[config.mk]
export PLATFORM = ihp-sg13g2
export DESIGN_NAME = gb_host_master
export DESIGN_NICKNAME = d
export VERILOG_FILES = /design/src/rtl/gb_host_master.sv
export SDC_FILE = /design/constraint.sdc
export NUM_CORES = 1
export LEC_CHECK = 0
export BUFFER_PORTS_ARGS = -buffer_cell sg13g2_buf_2
export CELL_PAD_IN_SITES_DETAIL_PLACEMENT = 1
export CELL_PAD_IN_SITES_GLOBAL_PLACEMENT = 1
export CORE_UTILIZATION = 45
export DETAILED_ROUTE_END_ITERATION = 16
export PLACE_DENSITY = 0.82
export SYNTH_ARGS = -nofsm -noshare
export SYNTH_HDL_FRONTEND = slang
export SYNTH_SLANG_ARGS = --single-unit
[constraint.sdc]
create_clock -name gb_clk -period 3.27 [get_ports gb_clk]
set_input_delay 0.1635 -clock gb_clk [delete_from_list [all_inputs] [get_ports gb_clk]]
set_output_delay 0.1635 -clock gb_clk [all_outputs]
set_load 0.01 [all_outputs]
[src/rtl/gb_host_master.sv]
// rtl/gb_host_master.sv - ghostbus host master: command FIFO, strobe FSM, read response path; optional GB_HOST_XACT_CNT_EN strobe counters
module gb_host_master #(
    parameter int AW         = 24,
    parameter int DW         = 32,
    parameter int READ_DELAY = 3,
    parameter int FIFO_DEPTH = 4
) (
    input  logic          gb_clk,
    input  logic          gb_rst,
    input  logic          cmd_valid,
    output logic          cmd_ready,
    input  logic          cmd_write,
    input  logic [AW-1:0] cmd_addr,
    input  logic [DW-1:0] cmd_wdata,
    output logic          rsp_valid,
    input  logic          rsp_ready,
    output logic [AW-1:0] rsp_addr,
    output logic [DW-1:0] rsp_rdata,
    output logic          busy,
    output logic [AW-1:0] gb_addr,
    output logic [DW-1:0] gb_wdata,
    output logic          gb_wen,
    output logic          gb_rstb,
`ifdef GB_HOST_XACT_CNT_EN
    output logic [15:0]   wr_count,
    output logic [15:0]   rd_count,
`endif
    input  logic [DW-1:0] gb_rdata
);
    localparam int PW = $clog2(FIFO_DEPTH);
    localparam int CW = $clog2(READ_DELAY) + 1;

    typedef enum logic [1:0] {IDLE, ISSUE, WAIT, RESP} state_t;

    state_t        state;
    logic          fifo_write [FIFO_DEPTH];
    logic [AW-1:0] fifo_addr  [FIFO_DEPTH];
    logic [DW-1:0] fifo_wdata [FIFO_DEPTH];
    logic [PW:0]   wr_ptr;
    logic [PW:0]   rd_ptr;
    logic [PW:0]   wr_ptr_nxt;
    logic [PW:0]   rd_ptr_nxt;
    logic          push;
    logic          pop;
    logic          empty;
    logic          cur_write;
    logic [CW-1:0] delay_cnt;

    assign empty      = (wr_ptr == rd_ptr);
    assign push       = cmd_valid & cmd_ready;
    assign pop        = (state == IDLE) & ~empty;
    assign wr_ptr_nxt = wr_ptr + {{PW{1'b0}}, push};
    assign rd_ptr_nxt = rd_ptr + {{PW{1'b0}}, pop};
    assign busy       = ~empty | (state != IDLE);

    // Command storage; contents need no reset since the pointers gate every read
    always_ff @(posedge gb_clk) begin
        if (push) begin
            fifo_write[wr_ptr[PW-1:0]] <= cmd_write;
            fifo_addr[wr_ptr[PW-1:0]]  <= cmd_addr;
            fifo_wdata[wr_ptr[PW-1:0]] <= cmd_wdata;
        end
    end

    // Pointers, and cmd_ready registered as "not full" of the post-edge occupancy
    always_ff @(posedge gb_clk or posedge gb_rst) begin
        if (gb_rst) begin
            wr_ptr    <= '0;
            rd_ptr    <= '0;
            cmd_ready <= 1'b0;
        end else begin
            wr_ptr    <= wr_ptr_nxt;
            rd_ptr    <= rd_ptr_nxt;
            cmd_ready <= ((wr_ptr_nxt - rd_ptr_nxt) != (PW+1)'(FIFO_DEPTH));
        end
    end

    // Issue FSM: pop, strobe for one cycle, then wait out the read latency and hold the response
    always_ff @(posedge gb_clk or posedge gb_rst) begin
        if (gb_rst) begin
            state     <= IDLE;
            gb_addr   <= '0;
            gb_wdata  <= '0;
            gb_wen    <= 1'b0;
            gb_rstb   <= 1'b0;
            cur_write <= 1'b0;
            delay_cnt <= '0;
            rsp_valid <= 1'b0;
            rsp_addr  <= '0;
            rsp_rdata <= '0;
        end else begin
            case (state)
                IDLE: begin
                    if (!empty) begin
                        gb_addr   <= fifo_addr[rd_ptr[PW-1:0]];
                        gb_wdata  <= fifo_wdata[rd_ptr[PW-1:0]];
                        cur_write <= fifo_write[rd_ptr[PW-1:0]];
                        gb_wen    <= fifo_write[rd_ptr[PW-1:0]];
                        gb_rstb   <= ~fifo_write[rd_ptr[PW-1:0]];
                        state     <= ISSUE;
                    end
                end
                ISSUE: begin
                    gb_wen  <= 1'b0;
                    gb_rstb <= 1'b0;
                    if (cur_write) begin
                        state <= IDLE;
                    end else begin
                        delay_cnt <= CW'(READ_DELAY - 1);
                        state     <= WAIT;
                    end
                end
                WAIT: begin
                    // gb_addr still holds the strobed address here
                    if (delay_cnt == '0) begin
                        rsp_rdata <= gb_rdata;
                        rsp_addr  <= gb_addr;
                        rsp_valid <= 1'b1;
                        state     <= RESP;
                    end else begin
                        delay_cnt <= delay_cnt - 1'b1;
                    end
                end
                RESP: begin
                    if (rsp_ready) begin
                        rsp_valid <= 1'b0;
                        state     <= IDLE;
                    end
                end
                default: state <= IDLE;
            endcase
        end
    end

`ifdef GB_HOST_XACT_CNT_EN
    // Strobe counters, bumped the cycle after each strobe and wrapping freely
    always_ff @(posedge gb_clk or posedge gb_rst) begin
        if (gb_rst) begin
            wr_count <= '0;
            rd_count <= '0;
        end else begin
            if (gb_wen)  wr_count <= wr_count + 16'd1;
            if (gb_rstb) rd_count <= rd_count + 16'd1;
        end
    end
`endif

endmodule

==> flow_summary_export.csv, run 1 <==
group,metric,value,unit
pwr,leakage,1760,nW
place,dp.cells,1354,
clocking,tritoncts,"built",
clocking,clkTransAtPathRegs,0.03,ns
cells_and_area,final_util,0.565,
sta,worst_slew_pin_slew,0.454,ns
critical_path,cp.arrival,2.23,ns
global_route,grt_start_max_net_pins,9,
yosys,yosysTopAreaCell,"dfrbpq_1",
routing,route.metal4.wl,329,um
cells_and_area,syn_to_final_growth,23.4,%
sta,period_share,0.622,
sta,hold_violations,0,
sta,rsz0062_at_grt,"false",
clocking,cts_made_buffers,54,
sta,tns,0,ns
critical_path,cp_max_fo,8,
yosys,synth-seq-area-share,0.642,
die,core-area,59300,um2
sta,timing.slew.headroom,0.819,
sta,setup_ws,1.24,ns
place,dp_hpwl,38.6,mm
clocking,ctsHoldBuffers,9,
clocking,clock_latency,0.32,ns
pwr,powerDensity,544,nW/um2
sta,drv_slew,0,
place,port_buffers,209,
clocking,clkSinkCount,356,
die,start_util,0.458,
yosys,syn_area_per_cell,30.8,um2
sta,finClkSkew,0.0113,ns
clocking,root_buffer,"buf_8",
die,pin_count,210,
routing,route.detailed.drc,0,
critical_path,startpoint_type,"register",
place,place_ws,1.18,ns
yosys,ys.warnings.count,1,
clocking,ctsResizeCount,0,
die,chipHeight,281,um
routing,post_drt_wl_per_cell,35.8,um
critical_path,endpoint_kind,"register",
cells_and_area,fin_cells,1438,
pwr,peakVddDrop,4.45,mV
sta,period_needed,2.03,ns
global_route,gr-usage-all-layers,0.0827,
clocking,h-tree-depth,3,
global_route,grt_pass1_wl,75.1,mm
worst_hold_path,worstHoldPathType,"in -> reg",
clocking,postCtsSetupBuffers,0,
global_route,grt_overflow,0,
sta,setup_violations,0,
routing,vias_per_cell,5.86,
yosys,synth_seq_cells,356,
critical_path,path_class,"reg -> reg",
place,gp_congestion,0.501,
die,die-area,78800,um2
cells_and_area,antennaDiodeCount,0,
yosys,yosysTopAreaCellShare,0.642,
cells_and_area,fin_nets,1529,
yosys,ys.flop_type,"dfrbpq_1",
pwr,power,18.3,mW
yosys,synthTopCellsByArea,"dfrbpq_1 (64%), mux2_1 (23%), mux4_1 (8.0%), buf_8 (0.87%), buf_2 (0.67%)",
die,die_w,281,um
yosys,synthCells,881,
routing,wirelength,51.5,mm
cells_and_area,drive_gt1_frac,0.190,
yosys,synth_cell_types,28,
flow_run,cap_viol_max_count,0,
sta,max_freq,492,MHz
routing,dr.pass1.iters,4,
routing,wl_metal2,29.3,mm
routing,drtAntennaViolNets,0,
die,n_tap_cell,0,
critical_path,worstPathRequired,3.47,ns
clocking,clk_path_buf_depth,3,
global_route,grt_pass1_vias,9750,
sta,drv_fanout,0,
outcome,status,"finished, final reports clean",
routing,vias,8426,
routing,dr.first_iter.drc_count,268,
global_route,antenna_found_initial,0,
die,rows,64,
routing,metal3_wirelength,21.8,mm
yosys,syn-cell-area,27200,um2
-- placed cells by master (no fill, tap or decap), types with 5 or more instances in the layout --
cell type,Yosys,final
buf_1,16,93
buf_16,0,48
buf_2,20,210
buf_8,10,9
dfrbpq_1,356,356
dlygate4sd3_1,0,26
inv_1,8,8
mux2_1,340,340
mux4_1,57,57
nand2_1,10,10
nor2_1,5,5
o21ai_1,11,11
tiehi,1,228
xnor2_1,7,7
xor2_1,5,5
-- report_power, final --
group / internal, mW / switching, mW
combinational: 3.01 / 1.85
sequential: 8.97 / 0.853
clock: 2.33 / 1.24
total: 14.3 / 3.95
-- cells in the mapped netlist, drive strengths merged (2+ instances only) --
| cell type | instances |
|---|---|
| a22oi | 3 |
| buf | 57 |
| dfrbpq | 356 |
| inv | 8 |
| mux2 | 340 |
| mux4 | 57 |
| nand2 | 10 |
| nand2b | 2 |
| nand3 | 3 |
| nor2 | 7 |
| nor3 | 4 |
| nor4 | 2 |
| o21ai | 11 |
| or2 | 2 |
| xnor2 | 7 |
| xor2 | 5 |
-- metrics by stage --
stage	instance area (um2)	hold slack (ns)
5_1_grt	33500	-0.00629
6_report	33500	0.0391
2_1_floorplan	28800	0.271
3_3_place_gp	30700	0.289
4_1_cts	33300	0.000221
3_5_place_dp	30700	0.302
-- cell type report --
type | instances | area, um2
inverter | 8 | 43.5
clock inverter | 1 | 10.9
multi-input combinational | 459 | 8990
fill | 3276 | 25800
clock buffer | 57 | 2390
tie | 228 | 1650
timing repair buffer | 329 | 3000
sequential | 356 | 17400
-- worst paths after layout --
kind / startpoint / endpoint / slack [ns] / depth (start not counted)
max: rd_ptr[0] / gb_wdata[17] / 1.24 / 6
min: gb_rdata[10] / rsp_rdata[10] / 0.04 / 2
max reg2reg: rd_ptr[0] / gb_wdata[17] / 1.24 / 6
min reg2reg: gb_wen / gb_wen / 0.31 / 2
max in group asynchronous: gb_rst / rsp_addr[21] / 2.14 / 5
min in group asynchronous: gb_rst / rsp_rdata[27] / 0.24 / 2
-- state kept, by name, indices dropped and copies added, names as in the netlist, 2 cells and up --
name        flops
wr_ptr          3
gb_addr        24
rsp_addr       24
rd_ptr          3
state           2
rsp_rdata      32
delay_cnt       3
fifo_wdata    128
fifo_write      4
gb_wdata       32
fifo_addr      96
-- layer usage --
metal   GRT usage  share of wire
Metal2      0.210           0.57
Metal3      0.128           0.42
Metal4   0.000438         0.0064
Metal5          0              0
-- worst max-delay path, cell delays in order, from the launching register on --
cell	delay (ns)
dfrbpq_1	0.37
xor2_1	0.15
nor3_2	0.22
nand2b_1	0.33
buf_1	0.33
buf_1	0.28
mux2_1	0.21
-- cells by family after synthesis --
family	count (synthesis)	synth area share
buffers and inverters	65	0.0271
xor gates and xnor gates	12	0.00641
other	1	0.000267
DFF	356	0.642
and+or+nand+nor	35	0.0122
muxes	397	0.307
AOI/OAI and AO/OA	15	0.00534
Power figures use the tool's default switching activity.
==> run 2, diff against run 1 <==
Clock period 3.27 ns to 1.9 ns, I/O delays scaled along.
==> flow_summary_export.csv, run 2 (synthesis gave the netlist of run 1 again) <==
group,metric,value,unit
outcome,status,"finished, final reports clean",
clocking,clk_path_buf_depth,3,
cells_and_area,antennaDiodeCount,0,
pwr,seq_power_share,0.536,
place,port_buffers,209,
die,die-area,78800,um2
pwr,switching_share,0.216,
die,core-area,59300,um2
routing,drtAntennaViolNets,0,
routing,vias_per_cell,5.76,
pwr,power,31.6,mW
global_route,grt_pass1_vias,10100,
sta,hold_violations,0,
critical_path,startpoint_type,"register",
clocking,cts_made_buffers,54,
place,place_ws,0.282,ns
pwr,leakage,1700,nW
pwr,p_clk_frac,0.195,
sta,period_share,0.851,
sta,rsz0062_at_grt,"false",
routing,route.detailed.drc,0,
sta,worst_slew_pin_slew,0.418,ns
cells_and_area,final_cell_area,34700,um2
clocking,h-tree-depth,3,
sta,finClkSkew,0.00613,ns
critical_path,cp.arrival,1.82,ns
place,dp_hpwl,37.7,mm
routing,post_drt_wl_per_cell,34.1,um
routing,vias,8730,
critical_path,r2r_start,"rd_ptr[0]",
pwr,pwr-share-comb,0.269,
cells_and_area,num-fill-cells,3227,
clocking,tritoncts,"built",
cells_and_area,fin_cells,1516,
place,placed_area,30900,um2
critical_path,crit_chain,"xor2_1, nor3_2, nand2b_1, buf_2, buf_1, mux2_1",
flow_run,cap_viol_max_count,0,
worst_hold_path,worstHoldPathType,"in -> reg",
sta,setup_violations,0,
sta,timing.slew.headroom,0.833,
global_route,grt_pass1_wl,77.8,mm
sta,hold_slack,0.0813,ns
pwr,powerDensity,908,nW/um2
sta,max_freq,619,MHz
sta,drv_slew,0,
die,pin_count,210,
sta,tns,0,ns
die,chipHeight,281,um
routing,dr.first_iter.drc_count,331,
clocking,clkSinkCount,356,
critical_path,endpoint_kind,"register",
critical_path,cp_slowest_cell,"dfrbpq_1",
cells_and_area,drive_gt1_frac,0.198,
cells_and_area,final_util,0.586,
clocking,root_buffer,"buf_8",
routing,dr.pass1.iters,4,
die,n_tap_cell,0,
worst_hold_path,hp-start,"cmd_valid",
cells_and_area,fin_nets,1607,
worst_hold_path,hold_depth,3,
critical_path,reg2reg_slack,0.28,ns
critical_path,regToRegEndpoint,"gb_wdata[15]",
critical_path,cp_max_fo,8,
die,rows,64,
routing,wirelength,51.7,mm
critical_path,max_stage_delay,0.28,ns
sta,setup_ws,0.284,ns
critical_path,worstPathRequired,2.10,ns
clocking,postCtsSetupBuffers,0,
worst_hold_path,holdPathEnd,"wr_ptr[1]",
sta,period_needed,1.62,ns
cells_and_area,final_cell_mix,"dfrbpq_1 (356), mux2_1 (340), buf_2 (233)",
clocking,clkTransAtPathRegs,0.03,ns
place,dp.cells,1368,
sta,drv_fanout,0,
critical_path,rr_worst_depth,6,
critical_path,path_class,"reg -> reg",
die,start_util,0.458,
global_route,grt_overflow,0,
cells_and_area,layout_commonest_cell,"dfrbpq_1",
global_route,gr-usage-all-layers,0.0848,
cells_and_area,syn_to_final_growth,27.9,%
pwr,p_switching,6.81,mW
cells_and_area,largest_register_ff_count,128,
global_route,grt_start_max_net_pins,9,
place,gp_congestion,0.495,
clocking,clock_latency,0.32,ns
global_route,antenna_found_initial,0,
die,die_w,281,um
pwr,peakVddDrop,7.78,mV
pwr,intPower,24.7,mW
## run 2: cell types whose count changed in the layout (fill, tap and decap cells not counted)
cell           change
buf_1             -12
buf_2             +23
buf_4              +3
dlygate4sd3_1     +64
inv_1              -1
inv_2              +1
## run 2: how the worst max path moves through the flow
stage               startpoint            to  slack (ns)  cells past startpoint
CTS                  rd_ptr[0]  gb_wdata[15]        0.27                      6
floorplan               gb_rst     cmd_ready        0.48                      1
global route         rd_ptr[0]  gb_wdata[15]        0.16                      6
detailed placement   rd_ptr[0]  gb_wdata[15]        0.28                      6
finish               rd_ptr[0]  gb_wdata[15]        0.28                      6
global placement     rd_ptr[0]  gb_wdata[11]        0.33                      6
## run 2: routing by layer
metal	GRT usage	routed length, um	vias to the layer above
Metal1	-	-	4627
Metal2	0.223	30300	4065
Metal3	0.125	21000	38
Metal4	0.000383	408	0
Metal5	0	0	-
## run 2: critical path: cells and delay by family, from the launching register on
kind	cells	cell delay, ns
simple gates	2	0.46
buf+inv	2	0.42
flops	1	0.28
mux	1	0.21
xor+xnor	1	0.13
## run 2: what timing repair did
item,in CTS,in global routing
endpoints found under the hold margin,257,0
gates resized for setup,0,0
hold buffers,90,0
## run 2: final cells by class
type	count	area, um2	area share
clock inverter	1	10.9	0.000313
multi-input combinational	459	8990	0.259
clock buffer	57	2390	0.0688
timing repair buffer	407	4210	0.121
inverter	8	45.4	0.00131
tie	228	1650	0.0476
sequential	356	17400	0.502
## run 2: power by group through the flow
| stage | clock network [mW] | logic, mW | registers [mW] |
|---|---|---|---|
| final | 6.15 | 8.50 | 16.9 |
| after global placement | 0 | 8.18 | 16.8 |
| after floorplan | 0 | 6.23 | 16.6 |
| after global routing | 6.48 | 9.19 | 17.2 |
| after CTS | 6.20 | 8.58 | 16.9 |
| after detailed placement | 0 | 8.39 | 17.0 |
==> run 3, diff against run 2 <==
Settings changed: GPL_TIMING_DRIVEN from default to 0.
==> flow_summary_export.csv, run 3 (synthesis gave the netlist of run 1 again) <==
group,metric,value,unit
outcome,status,"finished, final reports clean",
routing,dr.pass1.iters,6,
critical_path,path_delay_family,"buffers and inverters",
routing,vias_per_cell,5.87,
pwr,powerDensity,918,nW/um2
sta,max_freq,562,MHz
routing,route.detailed.drc,0,
cells_and_area,num-fill-cells,3216,
cells_and_area,syn_to_final_growth,29.3,%
critical_path,max_stage_delay,0.30,ns
sta,setup_violations,0,
place,place_ws,-0.0120,ns
cells_and_area,fin_nets,1628,
critical_path,startpoint_type,"register",
cells_and_area,multi_input_comb_area,8990,um2
sta,hold_slack,0.0673,ns
global_route,gr-usage-all-layers,0.0930,
place,dp.cells,1390,
clocking,clock_latency,0.33,ns
clocking,clkSinkCount,356,
worst_hold_path,worstHoldPathType,"in -> reg",
sta,period_needed,1.78,ns
routing,dr.first_iter.drc_count,348,
pwr,power,32.2,mW
die,chipHeight,281,um
cells_and_area,antennaDiodeCount,0,
routing,post_drt_wl_per_cell,36.9,um
die,die_w,281,um
global_route,grt_start_max_net_pins,9,
clocking,clkTransAtPathRegs,0.03,ns
cells_and_area,drive_gt1_frac,0.213,
sta,setup_ws,0.122,ns
clocking,tritoncts,"built",
routing,vias,9020,
die,start_util,0.458,
pwr,leakage,1690,nW
routing,drtAntennaViolNets,0,
cells_and_area,layout_commonest_cell,"dfrbpq_1",
place,port_buffers,209,
place,gp_congestion,0.499,
sta,timing.slew.headroom,0.802,
critical_path,critPathBufInv,4,
global_route,antenna_found_initial,1,
global_route,grt_pass1_vias,10400,
sta,period_share,0.936,
critical_path,cp_slowest_cell,"buf_1",
global_route,grt_pass1_wl,83.3,mm
die,core-area,59300,um2
clocking,root_buffer,"buf_8",
sta,finClkSkew,0.0102,ns
cells_and_area,largest_register_ff_count,128,
pwr,peakVddDrop,12.1,mV
cells_and_area,fin_cells,1537,
clocking,clk_path_buf_depth,3,
cells_and_area,final_cell_mix,"dfrbpq_1 (356), mux2_1 (340), buf_2 (243)",
critical_path,worstPathRequired,2.10,ns
die,die-area,78800,um2
die,pin_count,210,
sta,hold_violations,0,
critical_path,cp.arrival,1.97,ns
global_route,grt_overflow,0,
critical_path,path_class,"reg -> reg",
clocking,h-tree-depth,3,
sta,rsz0062_at_grt,"false",
sta,drv_slew,0,
critical_path,endpoint_kind,"register",
cells_and_area,seqCellArea,17400,um2
sta,worst_slew_pin_slew,0.497,ns
critical_path,crit_chain,"nand2_1, nor3_2, buf_2, buf_1, buf_2, buf_1, mux2_1",
die,n_tap_cell,0,
clocking,cts_made_buffers,54,
routing,wirelength,56.7,mm
critical_path,cp_max_fo,8,
sta,drv_fanout,0,
place,dp_hpwl,40.8,mm
flow_run,cap_viol_max_count,0,
die,rows,64,
run 3: final timing paths:
| check | from | to | slack, ns | depth (start not counted) |
|---|---|---|---|---|
| worst max-delay path | cmd_ready | fifo_addr[2][0] | 0.12 | 7 |
| worst min-delay path | rsp_ready | state[1] | 0.07 | 4 |
| worst max register to register | cmd_ready | fifo_addr[2][0] | 0.12 | 7 |
| worst min register to register | cur_write | cur_write | 0.30 | 2 |
| max in group asynchronous | gb_rst | gb_wen | 0.73 | 6 |
| min in group asynchronous | gb_rst | rsp_rdata[9] | 0.22 | 3 |
run 3: metal layers:
layer	GRT usage	routed length [um]	vias up
Metal4	0.00126	467	0
Metal2	0.232	31800	4290
Metal3	0.146	24400	55
Metal5	0	0	-
Metal1	-	-	4675
run 3: tightest hold or removal path, cell delays in order:
cell,delay (ns)
buf_2,0.06
inv_1,0.03
o21ai_1,0.09
nand2_1,0.05
run 3: final cells by class:
type                            count  area share
Inverter                            8     0.00129
Clock buffer                       57      0.0680
Tie cell                          228      0.0471
Multi-Input combinational cell    459       0.256
Timing Repair Buffer              371       0.111
Clock inverter                      1    0.000310
Buffer                             57      0.0197
Sequential cell                   356       0.496
run 3: through the flow:
stage               TNS (ns)   util  area [um2]
global route               0  0.592       35100
global placement      -19.21  0.518       30700
detailed placement   -0.0680  0.527       31300
CTS                        0  0.592       35100
floorplan                  0      -       28800
finish                     0  0.592       35100
run 3: report_power, final:
part	switching (mW)	internal [mW]
combinational	3.57	5.64
clock	2.19	4.00
sequential	1.39	15.4
run 3: repair_timing:
item,in CTS,in global routing
setup endpoints to repair,8,96
resized for setup,1,13
hold buffers,89,0
setup buffers,0,0
hold endpoints to repair,259,0
pin swaps,0,0
